**src/rtl/fpu_issue_seq.sv**
```systemverilog
// Issue sequencer in front of the combinational fpu: latches one request,
// holds operands/op-select for a per-op latency, then captures the result
// and offers it to writeback on a valid/ready handshake.
module fpu_issue_seq #(
    parameter int unsigned ADD_LAT = 2,
    parameter int unsigned MUL_LAT = 2,
    parameter int unsigned DIV_LAT = 8,
    parameter int unsigned CMP_LAT = 1
) (
    input  logic        clk,
    input  logic        rst,
    input  logic        in_valid,
    output logic        in_ready,
    input  logic [2:0]  in_op,
    input  logic [31:0] in_src1,
    input  logic [31:0] in_src2,
    input  logic [4:0]  in_rd,
    output logic [31:0] fpu_src1,
    output logic [31:0] fpu_src2,
    output logic [6:0]  fpu_sel,
    input  logic [31:0] fpu_result,
    input  logic        fpu_ovf,
    output logic        out_valid,
    input  logic        out_ready,
    output logic [31:0] out_result,
    output logic        out_ovf,
    output logic [4:0]  out_rd,
    output logic        out_illegal,
    output logic        busy
);

    localparam int unsigned DATA_W = 32;
    localparam int unsigned RD_W   = 5;
    localparam int unsigned SEL_W  = 7;
    localparam int unsigned OP_W   = 3;

    localparam int unsigned MAX_AM  = (ADD_LAT > MUL_LAT) ? ADD_LAT : MUL_LAT;
    localparam int unsigned MAX_DC  = (DIV_LAT > CMP_LAT) ? DIV_LAT : CMP_LAT;
    localparam int unsigned MAX_LAT = (MAX_AM > MAX_DC) ? MAX_AM : MAX_DC;
    // A zero-width counter is illegal, so keep at least one bit.
    localparam int unsigned CNT_W   = (MAX_LAT > 1) ? $clog2(MAX_LAT) : 1;

    localparam logic [OP_W-1:0] OP_ILLEGAL = OP_W'(7);

    typedef enum logic [1:0] {
        S_IDLE = 2'd0,
        S_EXEC = 2'd1,
        S_DONE = 2'd2
    } state_e;

    state_e              state_q, state_d;
    logic [CNT_W-1:0]    cnt_q, cnt_d;
    logic [DATA_W-1:0]   src1_q, src1_d;
    logic [DATA_W-1:0]   src2_q, src2_d;
    logic [SEL_W-1:0]    sel_q, sel_d;
    logic [DATA_W-1:0]   res_q, res_d;
    logic                ovf_q, ovf_d;
    logic [RD_W-1:0]     rd_q, rd_d;
    logic                ill_q, ill_d;
    logic                accept;

    // Hold count for each op, minus one (the capture edge is cnt==0).
    function automatic logic [CNT_W-1:0] lat_m1(input logic [OP_W-1:0] op);
        logic [CNT_W-1:0] v;
        v = '0;
        case (op)
            3'd0, 3'd1:       v = CNT_W'(ADD_LAT - 1);
            3'd2:             v = CNT_W'(MUL_LAT - 1);
            3'd3:             v = CNT_W'(DIV_LAT - 1);
            3'd4, 3'd5, 3'd6: v = CNT_W'(CMP_LAT - 1);
            default:          v = '0;
        endcase
        return v;
    endfunction

    // State register.
    always_ff @(posedge clk) begin
        if (rst) begin
            state_q <= S_IDLE;
        end else begin
            state_q <= state_d;
        end
    end

    // Next-state logic.
    always_comb begin
        state_d = state_q;
        case (state_q)
            S_IDLE: begin
                if (in_valid) begin
                    state_d = (in_op == OP_ILLEGAL) ? S_DONE : S_EXEC;
                end
            end
            S_EXEC: begin
                if (cnt_q == '0) begin
                    state_d = S_DONE;
                end
            end
            S_DONE: begin
                if (out_ready) begin
                    state_d = S_IDLE;
                end
            end
            default: state_d = S_IDLE;
        endcase
    end

    // Handshake decode and datapath next values.
    always_comb begin
        in_ready  = (state_q == S_IDLE);
        out_valid = (state_q == S_DONE);
        busy      = (state_q != S_IDLE);
        accept    = in_valid && (state_q == S_IDLE);
        cnt_d     = cnt_q;
        src1_d    = src1_q;
        src2_d    = src2_q;
        sel_d     = sel_q;
        res_d     = res_q;
        ovf_d     = ovf_q;
        rd_d      = rd_q;
        ill_d     = ill_q;
        case (state_q)
            S_IDLE: begin
                if (accept) begin
                    rd_d = in_rd;
                    if (in_op == OP_ILLEGAL) begin
                        sel_d = '0;
                        res_d = '0;
                        ovf_d = 1'b0;
                        ill_d = 1'b1;
                    end else begin
                        src1_d = in_src1;
                        src2_d = in_src2;
                        sel_d  = SEL_W'(1) << in_op;
                        cnt_d  = lat_m1(in_op);
                    end
                end
            end
            S_EXEC: begin
                if (cnt_q != '0) begin
                    cnt_d = cnt_q - CNT_W'(1);
                end else begin
                    res_d = fpu_result;
                    ovf_d = fpu_ovf;
                    ill_d = 1'b0;
                    sel_d = '0;
                end
            end
            default: begin
            end
        endcase
    end

    // Datapath registers; reset clears everything including in-flight work.
    always_ff @(posedge clk) begin
        if (rst) begin
            cnt_q  <= '0;
            src1_q <= '0;
            src2_q <= '0;
            sel_q  <= '0;
            res_q  <= '0;
            ovf_q  <= 1'b0;
            rd_q   <= '0;
            ill_q  <= 1'b0;
        end else begin
            cnt_q  <= cnt_d;
            src1_q <= src1_d;
            src2_q <= src2_d;
            sel_q  <= sel_d;
            res_q  <= res_d;
            ovf_q  <= ovf_d;
            rd_q   <= rd_d;
            ill_q  <= ill_d;
        end
    end

    assign fpu_src1    = src1_q;
    assign fpu_src2    = src2_q;
    assign fpu_sel     = sel_q;
    assign out_result  = res_q;
    assign out_ovf     = ovf_q;
    assign out_rd      = rd_q;
    assign out_illegal = ill_q;

endmodule

```
**config.mk**
```make
export PLATFORM = asap7
export DESIGN_NAME = fpu_issue_seq
export DESIGN_NICKNAME = d
export VERILOG_FILES = /design/src/rtl/fpu_issue_seq.sv
export SDC_FILE = /design/constraint.sdc
export NUM_CORES = 1
export LEC_CHECK = 0
export BUFFER_PORTS_ARGS = -buffer_cell BUFx2_ASAP7_75t_R
export CAP_MARGIN = 20
export CORE_MARGIN = 1
export CORE_UTILIZATION = 51
export CORNER = WC
export DETAILED_ROUTE_END_ITERATION = 8
export GPL_ROUTABILITY_DRIVEN = 0
export PLACE_DENSITY = 0.82
export SETUP_SLACK_MARGIN = 15.0
export SLEW_MARGIN = 25
export SYNTH_ARGS = -nofsm -noshare
export SYNTH_HDL_FRONTEND = slang
export SYNTH_SLANG_ARGS = --single-unit
```
**constraint.sdc**
```tcl
# times in ps, capacitances in fF
create_clock -name clk -period 480 [get_ports clk]
set_clock_uncertainty 10 [all_clocks]
set_input_delay 96 -clock clk [delete_from_list [all_inputs] [get_ports clk]]
set_output_delay 96 -clock clk [all_outputs]
set_load 0.5 [all_outputs]
```
### Yosys cells after proc, flatten, opt, wreduce, memory -nomap -nowiden

Index checks and enable logic that the tools add are counted.
W data, S select, Z words.

| operators by class | value |
|---|---|
| add/subtract/negate cells | 1 |
| equality and inequality tests | 14 |
| shift operators | 1 |
| multiplexer cells | 26 |
| bitwise logic cells | 1 |
| reductions and logical operators | 14 |

Operators by type and width:

| cell | count |
|---|---|
| $mux W32 | 3 |
| $pmux W32 S2 | 1 |
| $mux W7 | 3 |
| $pmux W7 S2 | 1 |
| $pmux W3 S2 | 2 |
| $ne A2 B2 Y1 const B | 5 |
| $mux W3 | 3 |
| $reduce_and A3 Y1 | 3 |
| $mux W2 | 4 |
| $reduce_and A4 Y1 | 2 |
| $shl A1 B3 Y7 const A | 1 |
| $eq A3 B2 Y1 const B | 2 |
| $logic_not A3 Y1 | 2 |
| $mux W1 | 6 |
| $ne A2 B1 Y1 const B | 3 |
| $pmux W2 S3 | 1 |
| $pmux W1 S2 | 2 |
| $reduce_bool A2 Y1 | 2 |
| $eq A3 B1 Y1 const B | 1 |
| $eq A3 B3 Y1 const B | 1 |
| $reduce_bool A3 Y1 | 1 |
| $reduce_or A3 Y1 | 1 |
| $sub A3 B1 Y3 const B | 1 |
| $eq A2 B1 Y1 const B | 1 |
| 5 further kinds | 5 |

| word-level totals | value |
|---|---|
| register bits | 115 |
| input port bits | 109 |
| output and inout bits | 113 |
| word-level logic and storage cells | 66 |

### Depth between registers and ports, before layout

Gate-level depths: netlist of run 1.

| logic depth | value |
|---|---|
| word-level depth | 6 |
| mapped depth | 8 |

### Worst setup path after synthesis of run 1

No wires, ideal clock.

| timing path | value |
|---|---|
| path kind | register to register |
| from | reg state_q[1] |
| to | reg src2_q[6], in the netlist fpu_src2[6] |
| setup time | 8.2 ps |
| data arrival time | 369.3 ps |
| setup slack | 92.4 ps |
| stages on the path, launching flop included | 9 |
| path buffers | 4 |
| clock period less this slack | 387.6 ps |
| cells stage by stage | DFFHQNx1 -> AND3x1 -> BUFx6f -> NAND2x2 -> BUFx12f -> BUFx12f -> OR2x2 -> OA211x2 -> BUFx3 |

| between the ends | value |
|---|---|
| word-level cells in the longest chain between the ends | 3 |

RTL lines:

| element | line | text |
|---|---|---|
| start, declared | 51 | `state_e state_q, state_d;` |
| start signal, assigned | 81 | `state_q <= state_d;` |
| $logic_not A2 Y1 * | 113, 122 |  |
| $logic_and A1 B1 Y1 | 113 | `accept = in_valid && (state_q == S_IDLE);` |
| $reduce_and A3 Y1 (no line) * | - |  |
| end signal, assigned | 168 | `src2_q <= src2_d;` |
| end, declared | 54 | `logic [DATA_W-1:0] src2_q, src2_d;` |

Mark *: on every way between the ends. The rest lies on a longest branch, timed or not.
A chain may end at the register's enable or synchronous reset.

### Final worst setup path of run 1

| timing path | value |
|---|---|
| from | reg state_q[0] |
| to | out in_ready |

| between the ends | value |
|---|---|
| word-level cells in the longest chain between the ends | 1 |

RTL lines:

| element | line | text |
|---|---|---|
| $logic_not A2 Y1 | 110 | `in_ready = (state_q == S_IDLE);` |
| end, declared | 13 | `output logic in_ready,` |

Every way passes these cells.

==> summary.md, run 1 <==
| Metric | Value |
|---|---|
| Yosys cell types | `26` |
| Synth top area share | `43.0%` |
| Status | `complete, no violations` |
| Post-Syn Nets | `749` |
| Worst hold endpoint | `state_q[1]$_SDFFE_PP0P_` |
| Avg Inst Size Synth | `0.122 sq um` |
| Bufs and invs on worst path | `3` |
| Worst Hold Launch | `out_ready` |
| Max_slew headroom | `37.7%` |
| Pins Over Slew Limit | `0` |
| Fin crit share | `92.5%` |
| Vias in the first global route | `5623` |
| FILL cells | `744` |
| Hold path depth | `3` |
| CTS Hold Buffers Added | `0` |
| Skew-Pair Late Insertion Delay | `120 ps` |
| Async SR Flop Fraction | `0%` |
| Synth area leader | `DFFHQNx1` |
| Reg2Reg Launch Point | `state_q[0]$_SDFFE_PP0P_` |
| Synth top cells by count | `INVx1, DFFHQNx1, OA211x2` |
| Worst Path Required | `374 ps` |
| Reg2reg setup slack | `41 ps` |
| Starting Density | `52.1%` |
| Worst path slowest cell | `DFFHQNx1` |
| Crit path largest cell delay | `87 ps` |
| Die Area | `206 sq um` |
| Core Box Area | `150 sq um` |
| Placed Area | `88.6 sq um` |
| M3 WL | `696 microns` |
| Layout cell share with drive strength beyond 1 | `57.1%` |
| Xor/xnor share of the synthesized area | `0.411%` |
| First-pass DRT Iterations | `3` |
| Syn. warnings | `1` |
| Ys flop type | `DFFHQNx1` |
| RSZ-0062 raised after global routing | `no` |
| Overall Global Routing Usage | `9.72%` |
| Post-Layout Inst Area | `94.4 sq um` |
| Vias | `5646` |
| Peak supply drop | `0.00274 V` |
| CP Cell Sequence | `BUFx2 -> NAND2x1 -> INVx1 -> BUFx2` |
| DRT antenna net count | `0` |
| Cells after synthesis | `640` |
| CP endpoint kind | `primary output` |
| Sequential share of the synthesized area | `43.0%` |
| Routed WL per cell | `1.82 microns` |
| Die Ht | `14.4 microns` |
| Top cells by area, synth | `DFFHQNx1, OA211x2, OR2x2` |
| CTS tree | `built` |
| Reg clk slew, reported paths | `21 ps` |
| Port Buffers | `221` |
| CTS Buffer Depth | `2` |
| Detail Placement HPWL | `1210 microns` |
| Detailed-route wire length | `1620 microns` |
| Power Dens Cells | `7000 nW/um^2` |
| R2R cell count | `6` |
| Min-Delay Path Class | `in -> reg` |
| Number of DRC markers in iteration 0 | `156` |
| Total gr overflow | `0` |
| Diode count | `0` |
| Post-layout util | `63.1%` |
| Crit-path most repeated cell | `BUFx2` |
| Sink Count | `115` |
| Post-Syn Area | `78.0 sq um` |
| Row cnt | `45` |
| Critical path arrival | `338 ps` |
| Area share of and/or/nand/nor cells after synthesis | `19.6%` |
| Slew @ Worst Pin | `199 ps` |
| M2 Wirelength | `625 microns` |
| IO Pins | `222` |
| Flops & latches, synth | `115` |
| Critical path depth | `4` |
| Number of max-cap violations | `0` |
| Largest family of logic cells by synthesized area | `simple AND/OR/NAND/NOR gates` |
| Fin. Hold Viols | `0` |
| Final Setup Violations | `0` |
| Crit Path Class | `reg -> out` |
| H-tree levels | `4` |
| Via density | `6.33` |
| Area grow syn2layout | `21.1%` |
| Critical R2R Capture | `out_result[3]$_SDFFE_PP0P_` |
| Worst Setup Start Kind | `flop` |
| Fmax | `2250 MHz` |
| TNS Setup | `0 ps` |
| M4 wire length | `209 microns` |
| CTS Buf Count | `17` |
| Fin Hold WS | `10.9 ps` |
| Largest net degree at the start of global routing | `61` |
| Final #Nets | `898` |
| Area share of fa/ha/maj cells after synthesis | `0%` |
| Global-route wire length before repair | `2620 microns` |
| Count leader, synth | `INVx1` |
| Period minus WS final | `444 ps` |
| Compound-cell area share of the yosys netlist | `17.6%` |
| Static leakage | `1.29 uW` |
| Die width | `14.4 microns` |
| Clock root cell | `BUFx4` |
| CP max FO | `8` |
| Top delay family on crit path | `buffers and inverters` |
| DRC viols | `0` |
how the worst max path moves through the flow:
stage	from	to	slack, ps
after detailed placement	in_valid	out_result[5]$_SDFFE_PP0P_	46
after global placement	in_valid	out_result[7]$_SDFFE_PP0P_	54
after CTS	state_q[0]$_SDFFE_PP0P_	in_ready	16
after global routing	state_q[0]$_SDFFE_PP0P_	in_ready	18
after floorplan	state_q[1]$_SDFFE_PP0P_	fpu_src2[6]$_SDFFE_PP0P_	92
final	state_q[0]$_SDFFE_PP0P_	in_ready	36
cell families (layout without fill, tap and decap cells):
kind of cell	count (synthesis)	count (layout)
AND/OR/NAND/NOR	170	170
buffers and inverters	231	393
XOR/XNOR	2	2
AO/OA/AOI/OAI	122	122
flip-flops	115	115
registers in the layout, summed over array words and instances (netlist names):
register     flops
cnt_q            3
fpu_sel          7
fpu_src1        32
fpu_src2        32
out_illegal      1
out_ovf          1
out_rd           5
out_result      32
state_q          2
worst min-delay path, cell delays in order:
cell     delay, ps
BUFx2           19
OR3x1           27
AOI21x1         18
stage by stage:
step | cells | setup WS [ps] | power (uW)
floorplan | 640 | 92.4 | 380
global placement | 859 | 53.8 | 394
detailed placement | 859 | 46.4 | 396
CTS | 891 | 16.4 | 664
global route | 892 | 18.1 | 679
finish | 892 | 35.9 | 661
final cells by class:
cell class                      count  area [sq um]  area share, %
Clock inverter                      4         0.292          0.309
Clock buffer                       28          5.37           5.68
Inverter                          121          5.32           5.64
Multi-Input combinational cell    294          29.3           31.1
Sequential cell                   115          33.5           35.5
Tap cell                           90          2.62           2.78
Timing Repair Buffer              240          18.0           19.0
layer usage:
metal	vias up	track usage [%]	share of wire, %
M1	2268	-	-
M2	2845	21.8	39
M3	428	16.9	43
M4	105	5.04	13
M5	0	4.30	5.5
M6	0	0	0
M7	-	0	0
cells in the final DEF, fill, tap and decap left out, types with 3 or more instances in the layout:
| cell | synthesis | layout |
|---|---|---|
| AND2x2 | 6 | 6 |
| AND3x1 | 40 | 40 |
| OR2x2 | 69 | 69 |
| OA211x2 | 73 | 73 |
| INVx1 | 121 | 120 |
| INVx3 | 0 | 5 |
| AO21x1 | 8 | 8 |
| BUFx4f | 0 | 4 |
| OA21x2 | 33 | 33 |
| BUFx6f | 4 | 5 |
| NOR2x1 | 40 | 40 |
| BUFx10 | 0 | 21 |
| NAND2x1 | 3 | 3 |
| DFFHQNx1 | 115 | 115 |
| AND5x1 | 6 | 6 |
| BUFx2 | 60 | 233 |
repair_timing:
action / in CTS / in global routing
pin swaps: 0 / 0
gates resized for setup: 1 / 2
setup endpoints to repair: 2 / 2
setup buffers: 0 / 1
power by group:
part | switching, uW | total, uW | internal [uW]
sequential | 7.26 | 262 | 255
combinational | 58.0 | 127 | 67.9
clock | 90.8 | 272 | 181
total | 156 | 661 | 504
Note: power is estimated with default switching activity, not from simulation.
==> run 2: changes to the inputs <==
- CORE_UTILIZATION: 51 -> 55
- PLACE_DENSITY: 0.82 -> 0.87
- clock period: 480 -> 530 ps (I/O delays scaled with it)
==> run 2 against run 1 <==
  * Core utilization increased by 5.2 points
  * Register-to-register slack better by 50 ps
  * Critical path depth unchanged
  * Combinational power is 9% lower
  * Setup slack improved by 16 ps
  * Sequential share of layout area increased by 0.082 points
  * Sequential power down 9.2%
  * Count of clock-buffer cells in the layout is the same
  * Non-clock buffer count decreased by 5
  * First-iteration DRC count is 40% lower
  * Power shrank 8.6%
  * Sequential cell count is the same
  * Critical path type unchanged
  * Largest power group unchanged
==> summary.md, run 2 (synthesized netlist as in run 1, its figures left out) <==
| Metric | Value |
|---|---|
| Status | `complete, no violations` |
| Row cnt | `43 (-4.4%)` |
| Vias | `5724 (+1.4%)` |
| M2 Usage GRT | `22.3% (+0.54 points)` |
| CTS Buffer Depth | `2 (unchanged)` |
| Largest net degree at the start of global routing | `67 (+9.8%)` |
| Final #Nets | `893 (-0.56%)` |
| Crit Path Class | `reg -> out` |
| Worst path slowest cell | `DFFHQNx1` |
| Via density | `6.48 (+2.4%)` |
| Finished Layout Cells | `883 (-1.0%)` |
| Number of max-cap violations | `0 (unchanged)` |
| Core Box Area | `138 sq um (-7.8%)` |
| Detail Placement HPWL | `1230 microns (+1.1%)` |
| Fmax | `2090 MHz` |
| Crit path largest cell delay | `79 ps (-8 ps)` |
| RSZ-0062 raised after global routing | `no` |
| CTS Hold Buffers Added | `0 (unchanged)` |
| Die Area | `193 sq um (-6.3%)` |
| DRC viols | `0 (unchanged)` |
| Detailed-route wire length | `1640 microns (+1.2%)` |
| Period minus WS final | `478 ps` |
| Bufs and invs on worst path | `3 (unchanged)` |
| Reg2Reg Launch Point | `cnt_q[0]$_SDFFE_PP0P_` |
| GR Layer Usage M4 | `5.11% (+0.065 points)` |
| Fin. Hold Viols | `0 (unchanged)` |
| Die width | `13.9 microns (-3.2%)` |
| Commonest non-fill, non-tap cell in the layout | `BUFx2` |
| Most used cells in the layout excluding fill and tap cells | `BUFx2, INVx1, DFFHQNx1, OA211x2, OR2x2` |
| Setup Fix Bufs, Post-CTS | `0 (unchanged)` |
| Vias in the first global route | `5517 (-1.9%)` |
| Static leakage | `1.30 uW (+0.53%)` |
| Critical path arrival | `362 ps (+24 ps)` |
| Worst Hold Launch | `out_ready` |
| Final Setup Violations | `0 (unchanged)` |
| Area grow syn2layout | `20.8%` |
| Crit-path most repeated cell | `BUFx2` |
| Port Buffers | `221 (unchanged)` |
| CP endpoint kind | `primary output` |
| Slew @ Worst Pin | `198 ps (-1.86 ps)` |
| DP Cell Count | `851 (-0.93%)` |
| Fin Hold WS | `19.9 ps (+9.00 ps)` |
| Min-Delay Path Class | `in -> reg` |
| TNS Setup | `0 ps (unchanged)` |
| Peak supply drop | `0.00326 V (+19%)` |
| Resized Gates After CTS | `0 (-1)` |
| IO Pins | `222 (unchanged)` |
| Global-route wire length before repair | `2610 microns (-0.34%)` |
| Power Dens Cells | `6410 nW/um^2 (-8.4%)` |
| Post-layout util | `68.3% (+5.2 points)` |
| Worst Setup Start Kind | `flop` |
| Fin crit share | `90.1%` |
| DRT antenna net count | `0 (unchanged)` |
| Skew-Pair Late Insertion Delay | `120 ps (about the same)` |
| Total gr overflow | `0 (unchanged)` |
| M3 usage | `19.3% (+2.4 points)` |
| H-tree levels | `4 (unchanged)` |
| CP max FO | `14 (+6)` |
| Die Ht | `13.9 microns (-3.2%)` |
| Top delay family on crit path | `buffers and inverters` |
| Critical path launch point | `state_q[1]$_SDFFE_PP0P_` |
| Routed WL per cell | `1.86 microns (+2.2%)` |
| Diode count | `0 (unchanged)` |
| Max_slew headroom | `38.3% (+0.58 points)` |
| Reg clk slew, reported paths | `21 ps (about the same)` |
| CTS Buf Count | `17 (unchanged)` |
| CP Cell Sequence | `BUFx2 -> INVx1 -> AND2x2 -> BUFx2` |
| Number of DRC markers in iteration 0 | `94 (-40%)` |
| Worst Path Required | `414 ps (+40 ps)` |
| Starting Density | `56.5% (+4.4 points)` |
| Layout cell share with drive strength beyond 1 | `56.8% (-0.27 points)` |
| Pins Over Slew Limit | `0 (unchanged)` |
| Sink Count | `115 (unchanged)` |
| Clock root cell | `BUFx4` |
| First-pass DRT Iterations | `4 (+1)` |
| Busiest grt layer | `M2` |
| Overall Global Routing Usage | `10.4% (+0.70 points)` |
| CTS tree | `built` |
run 2: cell count changes in the layout (fill, tap and decap cells not counted):
cell and change:
BUFx3 +1, BUFx24 +1, BUFx10 -1, BUFx6f +2, BUFx2 -5, BUFx5 -1, BUFx4f -2
run 2: cell type report:
class                      instances  area (sq um)
fill                             630          43.7
sequential                       115          33.5
multi-input combinational        294          29.3
timing repair buffer             235          17.7
clock buffer                      28          5.51
inverter                         121          5.32
tap                               86          2.51
clock inverter                     4         0.292
run 2: metal layers:
metal / wire length, microns / share of wire (%)
M7: 0 / 0
M6: 0 / 0
M5: 102 / 6.2
M4: 215 / 13
M3: 730 / 45
M2: 590 / 36
run 2: final timing paths:
check	cells after the start	end	slack, ps
worst min register to register	1	out_illegal$_SDFFE_PP0P_	82
worst min-delay path	3	state_q[1]$_SDFFE_PP0P_	20
worst max-delay path	4	out_valid	52
worst max register to register	5	out_result[3]$_SDFFE_PP0P_	91
run 2: tightest hold or removal path, cell delays in order:
cell and delay, ps:
BUFx2 20, OR3x1 27, AOI21x1 16
run 2: power breakdown:
group | switching (uW) | internal (uW)
clock network | 81.0 | 170
logic | 52.0 | 61.9
registers | 7.16 | 231
run 2: stage by stage:
stage          total power (uW)  area (sq um)  setup WS (ps)
2_1_floorplan               344          78.0            142
3_3_place_gp                357          88.4           54.7
3_5_place_dp                359          88.4           45.5
4_1_cts                     607          94.2           51.1
5_1_grt                     622          94.2           33.6
6_report                    604          94.2           52.3
==> run 3: changes to the inputs <==
- CELL_PAD_IN_SITES_DETAIL_PLACEMENT: default -> 0
- CELL_PAD_IN_SITES_GLOBAL_PLACEMENT: default -> 1
- CORE_UTILIZATION: 55 -> 41
- PLACE_DENSITY: 0.87 -> default
- PLACE_DENSITY_LB_ADDON: default -> 0.1
==> run 3 against run 2 <==
  * Global-route usage fell by 2.1 points
  * Non-clock buffer count fell by 1
  * Sequential cell count did not move
  * Setup slack got worse by 4.0 ps
  * Sequential share of layout area rose by 0.23 points
  * Final cell count rose by 1.2%
  * Critical path type unchanged
  * Critical endpoint is now in_ready
==> summary.md, run 3 (synthesized netlist as in run 1, its figures left out) <==
| Metric | Value |
|---|---|
| Status | `complete, no violations` |
| Worst Path Required | `414 ps (about the same)` |
| CTS Buf Count | `17 (unchanged)` |
| Setup Fix Bufs, Post-CTS | `0 (unchanged)` |
| Crit-path most repeated cell | `BUFx2` |
| CP endpoint kind | `primary output` |
| Top delay family on crit path | `buffers and inverters` |
| Clock share of power | `39.1% (-2.4 points)` |
| Footprint of the multi-input gates | `29.3 sq um (unchanged)` |
| IO Pins | `222 (unchanged)` |
| Hold path depth | `3 (unchanged)` |
| Min-Delay Path Class | `in -> reg` |
| Skew-Pair Late Insertion Delay | `119 ps (about the same)` |
| Int Power | `438 uW (-5.4%)` |
| Vias | `5457 (-4.7%)` |
| Final #Nets | `892 (-0.11%)` |
| DRT antenna net count | `0 (unchanged)` |
| Sink Count | `115 (unchanged)` |
| Layout cell share with drive strength beyond 1 | `56.7% (-0.16 points)` |
| CTS Buffer Depth | `2 (unchanged)` |
| Max_slew headroom | `36.3% (-2.0 points)` |
| Comb pwr share | `19.5% (+0.5 points)` |
| Slew @ Worst Pin | `204 ps (+6.25 ps)` |
| CP Cell Sequence | `BUFx2 -> NAND2x1 -> INVx1 -> BUFx2` |
| Final worst slack | `48.3 ps (-3.97 ps)` |
| Row cnt | `50 (+16%)` |
| CTS tree | `built` |
| Overall Global Routing Usage | `8.29% (-2.1 points)` |
| Number of max-cap violations | `0 (unchanged)` |
| Commonest non-fill, non-tap cell in the layout | `BUFx2` |
| Critical path arrival | `366 ps (+4 ps)` |
| DRC viols | `0 (unchanged)` |
| Diode count | `0 (unchanged)` |
| Final Setup Violations | `0 (unchanged)` |
| Global-route wire length before repair | `2620 microns (+0.58%)` |
| Die width | `15.8 microns (+14%)` |
| Port Buffers | `221 (unchanged)` |
| Crit Path Class | `reg -> out` |
| H-tree levels | `4 (unchanged)` |
| Critical path depth | `4 (unchanged)` |
| Reg clk slew, reported paths | `20 ps (about the same)` |
| R2R cell count | `6 (+1)` |
| Worst Setup Start Kind | `flop` |
| Starting Density | `42.1% (-14 points)` |
| RSZ-0062 raised after global routing | `no` |
| Fmax | `2080 MHz (-0.82%)` |
| Psw | `137 uW (-2.4%)` |
| Fin crit share | `90.9% (+0.75 points)` |
| Die Area | `249 sq um (+29%)` |
| First-pass DRT Iterations | `4 (unchanged)` |
| Worst slack at placement | `57.6 ps (+12.2 ps)` |
| FILL cells | `1016 (+61%)` |
| Peak supply drop | `0.00225 V (-31%)` |
| Via density | `6.10 (-5.8%)` |
| Clock root cell | `BUFx4` |
| Fin. Hold Viols | `0 (unchanged)` |
| Pins Over Slew Limit | `0 (unchanged)` |
| Worst path slowest cell | `DFFHQNx1` |
| CTS Hold Buffers Added | `0 (unchanged)` |
| Period minus WS final | `482 ps (+3.97 ps)` |
| Detail Placement HPWL | `1240 microns (+0.86%)` |
| Most used cells in the layout excluding fill and tap cells | `BUFx2, INVx1, DFFHQNx1, OA211x2, OR2x2` |
| Core Box Area | `185 sq um (+34%)` |
| Total gr overflow | `0 (unchanged)` |
| Vias in the first global route | `5370 (-2.7%)` |
| Number of DRC markers in iteration 0 | `108 (+15%)` |
| Resized Gates After CTS | `0 (unchanged)` |
| Crit path largest cell delay | `108 ps (+30 ps)` |
| Bufs and invs on worst path | `3 (unchanged)` |
| Register Area | `33.5 sq um (unchanged)` |
| Static leakage | `1.27 uW (-2.4%)` |
| Die Ht | `15.8 microns (+14%)` |
| TNS Setup | `0 ps (unchanged)` |
| Area grow syn2layout | `20.0%` |
| Reg power frac | `41.4% (+1.9 points)` |
| Power Dens Cells | `6150 nW/um^2 (-4.1%)` |
| Routed WL per cell | `1.89 microns (+2.0%)` |
| CP max FO | `9 (-5)` |
| Reg2reg setup slack | `70 ps (-21 ps)` |
| Largest net degree at the start of global routing | `67 (unchanged)` |
| Detailed-route wire length | `1690 microns (+3.3%)` |
| Switching part of the total power | `23.7% (+0.55 points)` |
| Total Power | `576 uW (-4.7%)` |
==> run 3: cell types whose count changed in the layout (fill, tap and decap cells not counted), sizes merged <==
| cell | change |
|---|---|
| INV | -3 |
==> run 3: power groups by stage <==
stage,logic (uW),registers [uW],clock network (uW)
after floorplan,100,244,0
after global placement,112,244,0
after detailed placement,113,244,0
after CTS,114,238,229
after global routing,119,239,236
final,112,238,225
==> run 3: per-stage QoR <==
| stage | area, sq um | util (%) | std cells | hold slack (ps) |
|---|---|---|---|---|
| 2_1_floorplan | 78.0 | - | 640 | 71.6 |
| 3_3_place_gp | 88.5 | 47.8 | 864 | 75.0 |
| 3_5_place_dp | 88.5 | 47.8 | 864 | 77.1 |
| 4_1_cts | 93.6 | 50.5 | 894 | 15.7 |
| 5_1_grt | 93.6 | 50.5 | 894 | 15.0 |
| 6_report | 93.6 | 50.5 | 894 | 21.0 |
==> run 3: metal layers <==
| layer | global-route usage (%) | wire length [microns] | part of all wire, % | vias up |
|---|---|---|---|---|
| M1 | - | - | - | 2254 |
| M2 | 17.5 | 659 | 39 | 2747 |
| M3 | 15.1 | 720 | 43 | 335 |
| M4 | 4.87 | 201 | 12 | 121 |
| M5 | 3.50 | 111 | 6.6 | 0 |
| M6 | 0 | 0 | 0 | 0 |
| M7 | 0 | 0 | 0 | - |
==> run 3: final cells by class <==
class | count | share of cell area (%)
multi-input cells | 294 | 31.3
flip-flops and latches | 115 | 35.8
inverters | 121 | 5.69
well taps | 100 | 3.12
clock inverters | 1 | 0.0779
repair buffers | 234 | 18.6
clock buffers | 29 | 5.33
==> run 3: worst register-to-register path, delay by kind of cell (launching register included) <==
| kind | cells | stage delay (ps) |
|---|---|---|
| and+or+nand+nor | 3 | 186 |
| DFF | 1 | 109 |
| buffers and inverters | 2 | 91 |
| AOI/OAI and AO/OA | 1 | 54 |
==> run 3: final timing paths <==
kind | end | from
max | in_ready | state_q[0]$_SDFFE_PP0P_
min | state_q[1]$_SDFFE_PP0P_ | out_ready
max reg2reg | fpu_src1[31]$_SDFFE_PP0P_ | state_q[0]$_SDFFE_PP0P_
min reg2reg | out_illegal$_SDFFE_PP0P_ | out_illegal$_SDFFE_PP0P_
